### src/rtl/dmem_arbiter.sv
// ---------------------------------------------------------------------------
// dmem_arbiter
//
// Two-requester, round-robin arbiter in front of a single-port data memory.
// Each access is a three-cycle transaction: IDLE (arbitrate and latch the
// winner's request) -> ACCESS (grant pulse plus one memory strobe) ->
// RESP (completion pulse, read data on the winner's rdata bus).
//
// Parameters
//   ADDR_W     byte-address width of the requester and memory address ports
//   DATA_W     data width
//
// Ports
//   clk              single clock, rising edge
//   rst              asynchronous, active-high reset
//   m0_req/m1_req    access request; held stable with we/addr/wdata until gnt
//   m0_we/m1_we      1 = write, 0 = read
//   m0_addr/m1_addr  byte address, forwarded unchanged (including bits [1:0])
//   m0_wdata/m1_wdata write data
//   m0_gnt/m1_gnt    one-cycle grant pulse, high during ACCESS
//   m0_rvalid/m1_rvalid one-cycle completion pulse, high during RESP
//   m0_rdata/m1_rdata read data while rvalid is high, zero otherwise
//   mem_read/mem_write memory strobes, at most one high, only during ACCESS
//   mem_addr/mem_wdata registered memory address and write data
//   mem_rdata        memory read data, captured at the end of ACCESS
// ---------------------------------------------------------------------------
module dmem_arbiter #(
    parameter int ADDR_W = 9,
    parameter int DATA_W = 32
) (
    input  logic              clk,
    input  logic              rst,
    input  logic              m0_req,
    input  logic              m0_we,
    input  logic [ADDR_W-1:0] m0_addr,
    input  logic [DATA_W-1:0] m0_wdata,
    input  logic              m1_req,
    input  logic              m1_we,
    input  logic [ADDR_W-1:0] m1_addr,
    input  logic [DATA_W-1:0] m1_wdata,
    output logic              m0_gnt,
    output logic              m0_rvalid,
    output logic [DATA_W-1:0] m0_rdata,
    output logic              m1_gnt,
    output logic              m1_rvalid,
    output logic [DATA_W-1:0] m1_rdata,
    output logic              mem_read,
    output logic              mem_write,
    output logic [ADDR_W-1:0] mem_addr,
    output logic [DATA_W-1:0] mem_wdata,
    input  logic [DATA_W-1:0] mem_rdata
);

    // Transaction phases. The unused encoding falls back to IDLE.
    localparam logic [1:0] ST_IDLE   = 2'd0;
    localparam logic [1:0] ST_ACCESS = 2'd1;
    localparam logic [1:0] ST_RESP   = 2'd2;

    localparam logic [DATA_W-1:0] DATA_ZERO = {DATA_W{1'b0}};
    localparam logic [ADDR_W-1:0] ADDR_ZERO = {ADDR_W{1'b0}};

    // Requester identifiers used for the winner and the priority pointer.
    localparam logic REQ_M0 = 1'b0;
    localparam logic REQ_M1 = 1'b1;

    // -----------------------------------------------------------------------
    // Registers
    // -----------------------------------------------------------------------
    logic [1:0]        r_state;
    logic              r_ptr;        // preferred requester when both request
    logic              r_win;        // requester owning the current transaction
    logic              r_we;         // latched direction of the current transaction
    logic [ADDR_W-1:0] r_addr;       // drives mem_addr
    logic [DATA_W-1:0] r_wdata;      // drives mem_wdata
    logic              r_m0_gnt;
    logic              r_m1_gnt;
    logic              r_mem_read;
    logic              r_mem_write;
    logic              r_m0_rvalid;
    logic              r_m1_rvalid;
    logic [DATA_W-1:0] r_m0_rdata;
    logic [DATA_W-1:0] r_m1_rdata;

    // -----------------------------------------------------------------------
    // Combinational signals
    // -----------------------------------------------------------------------
    logic              w_any_req;
    logic              w_start;      // arbitration happens at this edge
    logic              w_sel;        // winner of this arbitration
    logic              w_sel_we;
    logic [ADDR_W-1:0] w_sel_addr;
    logic [DATA_W-1:0] w_sel_wdata;
    logic [1:0]        w_next_state;
    logic              w_in_access;
    logic              w_in_resp;
    logic [DATA_W-1:0] w_resp_data;  // value handed to the winner during RESP

    assign w_any_req   = m0_req | m1_req;
    assign w_start     = (r_state == ST_IDLE) & w_any_req;
    assign w_in_access = (r_state == ST_ACCESS);
    assign w_in_resp   = (r_state == ST_RESP);

    // Next-state decode for the IDLE -> ACCESS -> RESP -> IDLE cycle.
    always_comb begin
        w_next_state = ST_IDLE;
        case (r_state)
            ST_IDLE: begin
                if (w_any_req) begin
                    w_next_state = ST_ACCESS;
                end else begin
                    w_next_state = ST_IDLE;
                end
            end
            ST_ACCESS: w_next_state = ST_RESP;
            ST_RESP:   w_next_state = ST_IDLE;
            default:   w_next_state = ST_IDLE;
        endcase
    end

    // Round-robin winner: a lone requester always wins, the pointer only
    // breaks ties.
    always_comb begin
        w_sel = REQ_M0;
        if (m0_req && m1_req) begin
            w_sel = r_ptr;
        end else if (m1_req) begin
            w_sel = REQ_M1;
        end else begin
            w_sel = REQ_M0;
        end
    end

    // Request fields of the selected requester.
    always_comb begin
        w_sel_we    = 1'b0;
        w_sel_addr  = ADDR_ZERO;
        w_sel_wdata = DATA_ZERO;
        if (w_sel == REQ_M1) begin
            w_sel_we    = m1_we;
            w_sel_addr  = m1_addr;
            w_sel_wdata = m1_wdata;
        end else begin
            w_sel_we    = m0_we;
            w_sel_addr  = m0_addr;
            w_sel_wdata = m0_wdata;
        end
    end

    // Response payload: memory data for reads, zero for writes.
    always_comb begin
        w_resp_data = DATA_ZERO;
        if (r_we) begin
            w_resp_data = DATA_ZERO;
        end else begin
            w_resp_data = mem_rdata;
        end
    end

    // -----------------------------------------------------------------------
    // Sequential logic
    // -----------------------------------------------------------------------

    // Transaction state register.
    always_ff @(posedge clk or posedge rst) begin
        if (rst) begin
            r_state <= ST_IDLE;
        end else begin
            r_state <= w_next_state;
        end
    end

    // Priority pointer: after serving a requester, prefer the other one.
    always_ff @(posedge clk or posedge rst) begin
        if (rst) begin
            r_ptr <= REQ_M0;
        end else if (w_in_resp) begin
            r_ptr <= ~r_win;
        end else begin
            r_ptr <= r_ptr;
        end
    end

    // Latch the winning request; these registers feed the memory directly so
    // address and write data cannot move during ACCESS.
    always_ff @(posedge clk or posedge rst) begin
        if (rst) begin
            r_win   <= REQ_M0;
            r_we    <= 1'b0;
            r_addr  <= ADDR_ZERO;
            r_wdata <= DATA_ZERO;
        end else if (w_start) begin
            r_win   <= w_sel;
            r_we    <= w_sel_we;
            r_addr  <= w_sel_addr;
            r_wdata <= w_sel_wdata;
        end else begin
            r_win   <= r_win;
            r_we    <= r_we;
            r_addr  <= r_addr;
            r_wdata <= r_wdata;
        end
    end

    // Grant and memory strobes: set at the arbitration edge, so they are high
    // for exactly the ACCESS cycle; reset clears them without waiting for clk.
    always_ff @(posedge clk or posedge rst) begin
        if (rst) begin
            r_m0_gnt    <= 1'b0;
            r_m1_gnt    <= 1'b0;
            r_mem_read  <= 1'b0;
            r_mem_write <= 1'b0;
        end else if (w_start) begin
            r_m0_gnt    <= (w_sel == REQ_M0);
            r_m1_gnt    <= (w_sel == REQ_M1);
            r_mem_read  <= ~w_sel_we;
            r_mem_write <= w_sel_we;
        end else begin
            r_m0_gnt    <= 1'b0;
            r_m1_gnt    <= 1'b0;
            r_mem_read  <= 1'b0;
            r_mem_write <= 1'b0;
        end
    end

    // Completion pulse and read data for RESP; the loser's bus and both buses
    // outside RESP are held at zero.
    always_ff @(posedge clk or posedge rst) begin
        if (rst) begin
            r_m0_rvalid <= 1'b0;
            r_m1_rvalid <= 1'b0;
            r_m0_rdata  <= DATA_ZERO;
            r_m1_rdata  <= DATA_ZERO;
        end else if (w_in_access) begin
            r_m0_rvalid <= (r_win == REQ_M0);
            r_m1_rvalid <= (r_win == REQ_M1);
            r_m0_rdata  <= (r_win == REQ_M0) ? w_resp_data : DATA_ZERO;
            r_m1_rdata  <= (r_win == REQ_M1) ? w_resp_data : DATA_ZERO;
        end else begin
            r_m0_rvalid <= 1'b0;
            r_m1_rvalid <= 1'b0;
            r_m0_rdata  <= DATA_ZERO;
            r_m1_rdata  <= DATA_ZERO;
        end
    end

    // -----------------------------------------------------------------------
    // Outputs (all straight from registers)
    // -----------------------------------------------------------------------
    assign m0_gnt    = r_m0_gnt;
    assign m1_gnt    = r_m1_gnt;
    assign m0_rvalid = r_m0_rvalid;
    assign m1_rvalid = r_m1_rvalid;
    assign m0_rdata  = r_m0_rdata;
    assign m1_rdata  = r_m1_rdata;
    assign mem_read  = r_mem_read;
    assign mem_write = r_mem_write;
    assign mem_addr  = r_addr;
    assign mem_wdata = r_wdata;

endmodule

### config.mk
export PLATFORM = asap7
export DESIGN_NAME = dmem_arbiter
export DESIGN_NICKNAME = d
export VERILOG_FILES = /design/src/rtl/dmem_arbiter.sv
export SDC_FILE = /design/constraint.sdc
export NUM_CORES = 1
export LEC_CHECK = 0
export BUFFER_PORTS_ARGS = -buffer_cell BUFx4_ASAP7_75t_R
export CORE_ASPECT_RATIO = 0.75
export CORE_MARGIN = 1.2
export CORE_UTILIZATION = 49
export CORNER = BC
export DETAILED_ROUTE_END_ITERATION = 7
export GPL_ROUTABILITY_DRIVEN = 0
export GPL_TIMING_DRIVEN = 0
export PLACE_DENSITY_LB_ADDON = 0.1
export SLEW_MARGIN = 20
export SYNTH_ARGS = -nofsm -noshare
export SYNTH_HDL_FRONTEND = slang
export SYNTH_SLANG_ARGS = --single-unit
### constraint.sdc
# times in ps, capacitances in fF
create_clock -name clk -period 290 [get_ports clk]
set_clock_uncertainty 5 [all_clocks]
set_input_delay 29 -clock clk [delete_from_list [all_inputs] [get_ports clk]]
set_output_delay 29 -clock clk [all_outputs]
set_load 5 [all_outputs]
---- Word level (Yosys, flattened, before mapping) ----
Index checks and enable logic that the tools add are counted.
operators by class
  mux-type cells .......................... 18
  reductions and logical operators ........ 2
  bitwise operators ....................... 5
  eq/ne operators ......................... 2
operators with widths
  kind                                            number
  two-way mux 32 bit                              6
  two-way mux 1 bit                               10
  two-way mux 9 bit                               1
  case mux 2 bit (2 select lines)                 1
  NOT 1 bit                                       3
  == test 2 x 1 -> 1 bit (second input constant)  1
  == test 2 bit (second input constant)           1
  logical NOT 2 bit                               1
  bitwise AND 1 bit                               1
  logical AND 1 bit                               1
  OR 1 bit                                        1
storage, ports and cells
  output and inout port bits .............. 111
  register bits ........................... 116

---- Logic depth before layout (Yosys ltp) ----
Gate-level depths: netlist of the first run.
  depth after elaboration ................. 5
  depth in mapped cells ................... 5

---- Worst setup path after synthesis of the first run ----
OpenSTA, ideal clock, no wires.
  path type ............................... reg-to-reg
  start point ............................. register r_state[1]
  end point ............................... register r_addr[4] (netlist: mem_addr[4])
  slack ................................... 120.0 ps
  clock period less this slack ............ 170.0 ps
  required time ........................... 279.1 ps
  data arrival time ....................... 159.0 ps
  stages on the path, launching flop included .. 6
  library setup time ...................... 5.9 ps
  cell sequence ........................... DFFASRHQNx1 > AND2x4 > OA211x2 > BUFx6f > BUFx6f > AO222x2
on the way
  cells in the longest elaborated chain, start to end .. 2
ends and longest elaborated chain
  what                    line  text
  from (decl)             69    logic [1:0] r_state;
  from (signal assigned)  168   r_state <= w_next_state;
  logical NOT 2 bit       99    assign w_start = (r_state == ST_IDLE) & w_any_req;
  bitwise AND 1 bit       99
  to (signal assigned)    194   r_addr <= w_sel_addr;
  to (signal assigned)    199   r_addr <= r_addr;
  to (decl)               73    logic [ADDR_W-1:0] r_addr;
No other way between the ends.
A chain may end at the register's enable or synchronous reset.

---- Worst setup path in the final report of the first run ----
  start point ............................. register r_state[1]
  end point ............................... register r_wdata[23] (netlist: mem_wdata[23])
on the way
  cells in the longest elaborated chain, start to end .. 2
ends and longest elaborated chain
  what                  line  text
  logical NOT 2 bit     99
  bitwise AND 1 bit     99
  to (signal assigned)  195   r_wdata <= w_sel_wdata;
  to (signal assigned)  200   r_wdata <= r_wdata;
  to (decl)             74    logic [DATA_W-1:0] r_wdata;
No other way between the ends.

==> flow_summary_export.csv, run 1 <==
group,metric,value,unit
detailed_routing,num_vias,6850,
setup_path,timing.rr.start,"r_state[1]$_DFF_PP0_",
setup_path,cp.buffers_inverters,2,
job,cap_violations,0,
logic_synthesis,post_synth_fa_ha_maj_area_fraction,0,%
pwr,peakVddDrop,8720,uV
detailed_routing,wire_per_inst,2.29,um
setup_path,cp_num_cells,5,
floorplanning,die_area,197,um2
sta,setup_viol,0,
run_status,status,"completed",
sta,period_needed,202,ps
min_path,hold_class,"input port to flop",
place,dpl_cell_area,97.5,um2
finish,n_fill_cell,350,
sta,slew_headroom,73.3,%
cts,tritoncts,"built",
floorplanning,start_util,51.1,%
pwr,power,3.02,mW
floorplanning,coreArea,130,um2
detailed_routing,drc,0,
sta,period_share,69.7,%
cts,htreeDepth,4,
logic_synthesis,syn_area,66.2,um2
setup_path,crit_top_cell,"BUFx2",
floorplanning,pin_count,231,
cts,clk_latency,60,ps
detailed_routing,wl,2450,um
finish,layout-drive-gt1-share,57.5,%
setup_path,r2r_cells,5,
sta,slew_viol_final,0,
cts,clock_sinks,116,
cts,clockBufferDepth,2,
floorplanning,die_h,12.5,um
logic_synthesis,synth_xor_area_share,0,%
setup_path,cp.required,331,ps
logic_synthesis,syn_inst,384,
global_routing,grt_max_degree,44,
sta,fin_tns_setup,0,ps
setup_path,crit_chain,"AND2x4 -> AND3x1 -> BUFx2 -> AO222x2 -> BUFx2",
cts,numCtsBuffers,17,
setup_path,critPathTopFamily,"flip-flops",
setup_path,slowest_delay,57,ps
logic_synthesis,synth.distinct_cells,20,
setup_path,r2r_slack,88,ps
setup_path,crit_fanout,10,
finish,syn2layout_area_growth,80.6,%
finish,final_cells,1070,
logic_synthesis,ys_seq_area_share,66.4,%
place,port_buffers,230,
sta,worstMarginPinSlew,85.5,ps
logic_synthesis,synth_top_area_share,66.4,%
detailed_routing,first_pass_iters,4,
finish,diodes,0,
place,dp_cells,803,
place,hpwl,1300,um
finish,final_net_count,1105,
sta,timing.fmax,4.95,GHz
logic_synthesis,synth_compound_area_share,12.2,%
detailed_routing,via_per_inst,6.40,
sta,rsz0062_at_grt,"no",
logic_synthesis,synth_top_area_cell,"DFFASRHQNx1",
finish,final_cell_mix,"BUFx2 (255), BUFx4 (231), INVx1 (117)",
global_routing,globalRouteTotalUtil,13.0,%
cts,clock-root-buffer,"BUFx4",
floorplanning,dieWidth,15.8,um
logic_synthesis,synthSimpleGateAreaFrac,10.1,%
finish,final_util,92.2,%
detailed_routing,drt_iter0_drc,187,
logic_synthesis,avgSynthCellArea,0.172,um2
setup_path,worst_ep_arrival_time,243,ps
sta,finalHoldViolations,0,
setup_path,endpoint,"mem_wdata[23]$_DFFE_PP0P_",
logic_synthesis,synth_area_leaders,"DFFASRHQNx1 (66%), AO222x2 (11%), AND3x1 (9.0%), INVx1 (7.8%), BUFx2 (2.2%)",
logic_synthesis,yosysWarnings,1,
finish,final_cell_area,120,um2
logic_synthesis,synth_comb_area_leader,"compound AO/OA/AOI/OAI gates",
finish,final_common_cell,"BUFx2",
setup_path,cp-start-kind,"flop",
detailed_routing,ant_nets,0,
global_routing,grt_first_pass_wirelength,3150,um
pwr,power_per_cell_area,25300,mW/mm2
setup_path,startpoint,"r_state[1]$_DFF_PP0_",
setup_path,end_kind,"flop",
setup_path,critPathSlowestCell,"DFFASRHQNx1",
floorplanning,row_count,36,
global_routing,grt_pass1_vias,6137,
logic_synthesis,yosys_register_bits,116,
setup_path,timing.rr.end,"mem_wdata[23]$_DFFE_PP0P_",
setup_path,crit_type,"flop to flop",
cts,cts_resized,0,
global_routing,overflow,0,
cts,clk_pin_slew,12,ps
pwr,p_leak,59.0,nW
logic make-up after synthesis:
group,Yosys count
DFF,116
and+or+nand+nor,75
AOI/OAI and AO/OA,48
buffers and inverters,144
other,1
worst min-delay path, stage by stage:
cell and delay (ps):
BUFx2 11, BUFx4 17, BUFx2 13, AND3x1 11
Yosys cell counts:
cell	number
TIEHIx1	1
OA211x2	1
NOR3x1	1
AO21x1	1
OR2x2	1
OAI21x1	2
BUFx6f	5
AND2x4	1
OA21x2	1
DFFASRHQNx1	116
NAND2x1	1
AND3x1	68
INVx1	118
OA31x2	1
AOI21x1	1
BUFx2	20
AO222x2	41
BUFx3	1
OR3x1	1
AND2x2	2
how the worst min path moves through the flow:
| stage | startpoint | to | cells after the start |
|---|---|---|---|
| 3_5_place_dp | mem_rdata[10] | m1_rdata[10]$_DFF_PP0_ | 2 |
| 5_1_grt | mem_rdata[20] | m1_rdata[20]$_DFF_PP0_ | 4 |
| 6_report | mem_rdata[16] | m1_rdata[16]$_DFF_PP0_ | 4 |
| 2_1_floorplan | mem_rdata[0] | m0_rdata[0]$_DFF_PP0_ | 1 |
| 4_1_cts | m0_wdata[10] | mem_wdata[10]$_DFFE_PP0P_ | 2 |
| 3_3_place_gp | mem_rdata[19] | m1_rdata[19]$_DFF_PP0_ | 2 |
timing repair:
action / CTS / global route
hold endpoints to repair: 145 / 46
setup buffers: 0 / 0
hold buffers: 168 / 67
power breakdown:
part           total, mW  switching, mW  internal, mW
combinational       1.55          0.791         0.756
clock              0.687          0.295         0.392
sequential         0.787         0.0717         0.715
total               3.02           1.16          1.86
sequential cells by signal (all words and copies together), names as in the netlist, 2 cells and up:
| signal | flops |
|---|---|
| m0_rdata | 32 |
| m1_rdata | 32 |
| mem_wdata | 32 |
| mem_addr | 9 |
| r_state | 2 |
metrics by stage:
| stage | setup WS, ps | hold slack, ps |
|---|---|---|
| final | 87.9 | 2.78 |
| after detailed placement | 110 | 41.7 |
| after floorplan | 41.3 | 23.3 |
| after global routing | 81.3 | 0.389 |
| after CTS | 95.8 | -15.0 |
| after global placement | -23.7 | 41.5 |
area by class of cell:
type	count	area (um2)	share of cell area [%]
Buffer	26	2.27	1.90
Clock buffer	19	3.78	3.16
Clock inverter	13	1.18	0.988
Inverter	118	5.19	4.34
Multi-Input combinational cell	123	14.7	12.3
Sequential cell	116	44.0	36.8
Tap cell	72	2.10	1.76
Tie cell	116	5.07	4.24
Timing Repair Buffer	467	41.2	34.5
metal layers:
layer | wire, um | global-route usage [%] | up-vias
M4 | 368 | 5.85 | 168
M3 | 1310 | 28.0 | 807
M5 | 166 | 5.61 | 0
M6 | 0 | 0 | 0
M7 | 0 | 0 | -
M2 | 597 | 24.1 | 3528
M1 | - | - | 2347
(Power assumes the default switching activity.)
==> run 2, diff against run 1 <==
Settings changed: CORE_UTILIZATION 49 to 44.
Clock period 290 ps to 160 ps, I/O delays scaled along.
==> flow_summary_export.csv, run 2 (synthesis gave the netlist of run 1 again) <==
group,metric,value,unit
run_status,status,"complete, but fails checks",
run_status,violations,"hold timing, setup timing",
finish,final_cell_mix,"BUFx2 (386), BUFx4 (215), INVx1 (117)",
setup_path,cp-start-kind,"flop",
floorplanning,die_area,216,um2
sta,finalHoldViolations,3,
sta,worstMarginPinSlew,101,ps
detailed_routing,num_vias,7580,
setup_path,cp.required,200,ps
detailed_routing,wl,2710,um
floorplanning,die_h,13.0,um
finish,final_cells,1218,
sta,fin_tns_setup,-249,ps
pwr,power,5.57,mW
floorplanning,dieWidth,16.6,um
cts,clk_pin_slew,10,ps
sta,rsz0062_at_grt,"yes",
job,cap_violations,0,
global_routing,overflow,0,
detailed_routing,first_pass_iters,4,
pwr,peakVddDrop,15800,uV
finish,diodes,0,
sta,setup_ws,-9.12,ps
sta,whs,-0.595,ps
global_routing,grt_max_degree,51,
detailed_routing,drc,0,
pwr,power_switching_share,36.5,%
place,port_buffers,230,
setup_path,critPathSlowestCell,"DFFASRHQNx1",
pwr,pwr-share-clk,25.4,%
sta,timing.fmax,5.91,GHz
cts,htreeDepth,4,
sta,setup_viol,67,
detailed_routing,wire_per_inst,2.22,um
global_routing,grt_pass1_vias,6126,
detailed_routing,drt_iter0_drc,272,
cts,tritoncts,"built",
global_routing,grt_first_pass_wirelength,2950,um
setup_path,end_kind,"flop",
cts,numCtsBuffers,17,
sta,slew_viol_final,0,
place,hpwl,1300,um
pwr,power_per_cell_area,42300,mW/mm2
setup_path,timing.rr.start,"r_ptr$_DFFE_PP0P_",
place,dp_slack,-22.2,ps
floorplanning,row_count,38,
cts,clk_latency,62,ps
setup_path,timing.rr.end,"mem_wdata[26]$_DFFE_PP0P_",
finish,syn2layout_area_growth,98.9,%
min_path,min_to,"mem_wdata[14]$_DFFE_PP0P_",
global_routing,globalRouteTotalUtil,10.8,%
floorplanning,pin_count,231,
cts,clock-root-buffer,"BUFx4",
floorplanning,start_util,45.8,%
sta,period_share,106,%
detailed_routing,via_per_inst,6.22,
setup_path,crit_chain,"NAND2x1 -> AND3x4 -> BUFx3 -> AO222x2",
place,dp_cells,807,
setup_path,r2r_cells,4,
finish,final_common_cell,"BUFx2",
setup_path,worst_ep_arrival_time,209,ps
detailed_routing,ant_nets,0,
setup_path,r2r_slack,-9,ps
setup_path,crit_type,"flop to flop",
sta,slew_headroom,68.4,%
pwr,p_leak,67.0,nW
finish,final_net_count,1250,
pwr,combPwrFrac,48.9,%
pwr,p_int,3.54,mW
min_path,hold_class,"input port to flop",
setup_path,crit_fanout,10,
setup_path,slowest_delay,48,ps
min_path,worstHoldPathCells,4,
finish,layout-drive-gt1-share,63.1,%
pwr,pwr-share-seq,25.6,%
pwr,p_sw,2.03,mW
min_path,hp-start,"m1_wdata[14]",
cts,clock_sinks,116,
floorplanning,coreArea,145,um2
cts,clockBufferDepth,2,
sta,period_needed,169,ps
run 2: cell count changes in the layout (fill, tap and decap cells not counted), sizes merged:
cell,before,now
INV,131,122
BUF,512,665
run 2: power by group through the flow:
stage	Combinational (mW)	Clock, mW	Sequential [mW]
after floorplan	1.56	0	1.41
final	2.73	1.42	1.43
after global placement	2.31	0	1.42
after detailed placement	2.33	0	1.43
after CTS	2.47	1.40	1.40
after global routing	2.79	1.46	1.44
run 2: per-layer routing:
layer  GRT usage, %  vias to the layer above  wire length, um
M7                0                        -                0
M6                0                        0                0
M5             4.56                        2              160
M4             6.94                      158              465
M3             21.1                      849             1350
M2             20.7                     3935              731
M1                -                     2636                -
run 2: worst max-delay path, delay by kind of cell (launching register included):
kind	cells	cell delay [ps]
AOI/OAI and AO/OA	1	24
DFF	1	48
and+or+nand+nor	2	50
buffers and inverters	1	22
run 2: stage by stage:
stage / area, um2 / utilization [%]
floorplan: 71.2 / -
global placement: 96.9 / 67.0
detailed placement: 97.6 / 67.5
CTS: 116 / 80.2
global route: 132 / 91.0
finish: 132 / 91.0
run 2: worst max path at each step:
stage	from	end	slack, ps	depth (start not counted)
3_3_place_gp	r_state[1]$_DFF_PP0_	mem_wdata[24]$_DFFE_PP0P_	-19	4
3_5_place_dp	r_state[1]$_DFF_PP0_	mem_wdata[16]$_DFFE_PP0P_	-22	4
2_1_floorplan	r_state[1]$_DFF_PP0_	mem_addr[4]$_DFFE_PP0P_	-8	5
4_1_cts	r_state[0]$_DFF_PP0_	mem_wdata[14]$_DFFE_PP0P_	-3	5
6_report	r_ptr$_DFFE_PP0P_	mem_wdata[26]$_DFFE_PP0P_	-9	4
5_1_grt	r_ptr$_DFFE_PP0P_	mem_wdata[26]$_DFFE_PP0P_	-12	4
run 2: final cells by class:
class | instances | area [um2]
Timing Repair Buffer | 613 | 52.3
Sequential cell | 116 | 44.0
Multi-Input combinational cell | 123 | 14.9
Fill cell | 421 | 13.0
Clock buffer | 27 | 5.37
Inverter | 118 | 5.19
Tie cell | 116 | 5.07
Buffer | 25 | 2.35
Tap cell | 76 | 2.22
Clock inverter | 4 | 0.335
run 2: repair_timing:
item / in CTS / in global routing
hold buffers: 170 / 204
resized for setup: 12 / 21
setup buffers: 2 / 5
endpoints found under the setup margin: 101 / 100
endpoints found under the hold margin: 142 / 79
pin swaps: 1 / 1
==> run 3, diff against run 2 <==
Settings changed: CORE_MARGIN 1.2 to not set.
==> flow_summary_export.csv, run 3 (synthesis gave the netlist of run 1 again) <==
group,metric,value,unit
detailed_routing,ant_nets,0,
global_routing,overflow,0,
finish,final_cell_mix,"BUFx2 (386), BUFx4 (208), INVx1 (117)",
sta,slew_viol_final,0,
sta,setup_ws,-11.7,ps
global_routing,grt_max_degree,53,
finish,layout-drive-gt1-share,63.1,%
detailed_routing,num_vias,7507,
setup_path,cp.required,210,ps
place,dp_cells,809,
detailed_routing,wire_per_inst,2.08,um
floorplanning,die_h,12.6,um
pwr,p_leak,66.3,nW
sta,slew_headroom,76.6,%
detailed_routing,drc,0,
finish,final_cells,1220,
detailed_routing,wl_m4,419,um
detailed_routing,via_per_inst,6.15,
detailed_routing,dr_wl_m3,1290,um
detailed_routing,first_pass_iters,4,
setup_path,end_kind,"flop",
setup_path,crit_fanout,10,
run_status,violations,"setup timing",
pwr,peakVddDrop,15900,uV
finish,final_common_cell,"BUFx2",
pwr,power_per_cell_area,41200,mW/mm2
cts,numCtsBuffers,17,
cts,htreeDepth,4,
place,dpl_cell_area,97.6,um2
finish,diodes,0,
min_path,hold_class,"input port to flop",
setup_path,worst_ep_arrival_time,221,ps
sta,setup_viol,48,
detailed_routing,wl_m2,679,um
sta,timing.fmax,5.82,GHz
floorplanning,die_area,204,um2
cts,clock-root-buffer,"BUFx4",
cts,clk_latency,62,ps
finish,final_net_count,1249,
cts,clk_pin_slew,11,ps
setup_path,cp-start-kind,"flop",
sta,period_share,107,%
global_routing,grt_pass1_vias,5963,
floorplanning,row_count,39,
detailed_routing,drt_iter0_drc,198,
cts,tritoncts,"built",
setup_path,crit_type,"flop to flop",
sta,worstMarginPinSlew,75.0,ps
finish,final_cell_area,131,um2
detailed_routing,wl,2540,um
cts,clock_sinks,116,
place,hpwl,1220,um
global_routing,globalRouteTotalUtil,10.9,%
floorplanning,coreArea,148,um2
sta,whs,0.867,ps
floorplanning,pin_count,231,
job,cap_violations,0,
global_routing,grt_first_pass_wirelength,2840,um
floorplanning,dieWidth,16.2,um
cts,clockBufferDepth,2,
pwr,power,5.40,mW
sta,fin_tns_setup,-360,ps
sta,rsz0062_at_grt,"yes",
place,port_buffers,230,
sta,period_needed,172,ps
finish,syn2layout_area_growth,97.9,%
run_status,status,"complete, but fails checks",
finish,n_fill_cell,461,
floorplanning,start_util,44.6,%
sta,finalHoldViolations,0,
-- run 3: path summary, 6_finish.rpt --
path / startpoint / to / slack [ps] / cells past startpoint
max in group asynchronous: rst / mem_wdata[23]$_DFFE_PP0P_ / 101 / 6
worst max register to register: r_state[1]$_DFF_PP0_ / mem_wdata[8]$_DFFE_PP0P_ / -12 / 5
min in group asynchronous: rst / m1_rdata[11]$_DFF_PP0_ / 12 / 6
worst min-delay path: mem_rdata[17] / m1_rdata[17]$_DFF_PP0_ / 0.9 / 5
worst max-delay path: r_state[1]$_DFF_PP0_ / mem_wdata[8]$_DFFE_PP0P_ / -12 / 5
worst min register to register: mem_addr[4]$_DFFE_PP0P_ / mem_addr[4]$_DFFE_PP0P_ / 49 / 2
-- run 3: worst max-delay path: stages, from the launching register on --
cell         delay, ps
DFFASRHQNx1         46
AND2x4              20
OA211x2             27
BUFx6f              16
BUFx6f              16
AO222x2             30
-- run 3: per-layer routing --
metal / track usage [%] / vias up / part of all wire, %
M1: - / 2635 / -
M2: 20.7 / 3828 / 27
M4: 7.51 / 157 / 17
M7: 0 / - / 0
M6: 0 / 0 / 0
M5: 4.74 / 0 / 5.9
M3: 21.2 / 887 / 51
-- run 3: per-stage QoR --
stage | setup WS, ps | utilization (%)
detailed placement | -22.2 | 65.8
floorplan | -8.43 | -
global route | -13.7 | 88.3
finish | -11.7 | 88.3
global placement | -20.4 | 65.4
CTS | -5.00 | 77.8
-- run 3: repair_timing --
action / 4_1_cts / 5_1_grt
pin swaps: 1 / 1
hold endpoints to repair: 168 / 65
setup endpoints to repair: 102 / 122
hold buffers: 170 / 204
resized for setup: 12 / 23
setup buffers: 2 / 3
-- run 3: final cells by class --
cell class / instances / area, um2 / area share, %
Clock buffer: 22 / 4.26 / 3.25
Buffer: 26 / 2.41 / 1.84
Tie cell: 116 / 5.07 / 3.87
Sequential cell: 116 / 44.0 / 33.6
Clock inverter: 10 / 0.860 / 0.657
Timing Repair Buffer: 611 / 52.2 / 39.8
Multi-Input combinational cell: 123 / 14.8 / 11.3
Tap cell: 78 / 2.27 / 1.74
Inverter: 118 / 5.19 / 3.96
-- run 3: power breakdown --
| part | switching (mW) | total (mW) | internal (mW) |
|---|---|---|---|
| combinational | 1.41 | 2.70 | 1.29 |
| clock | 0.502 | 1.28 | 0.773 |
| sequential | 0.125 | 1.42 | 1.30 |
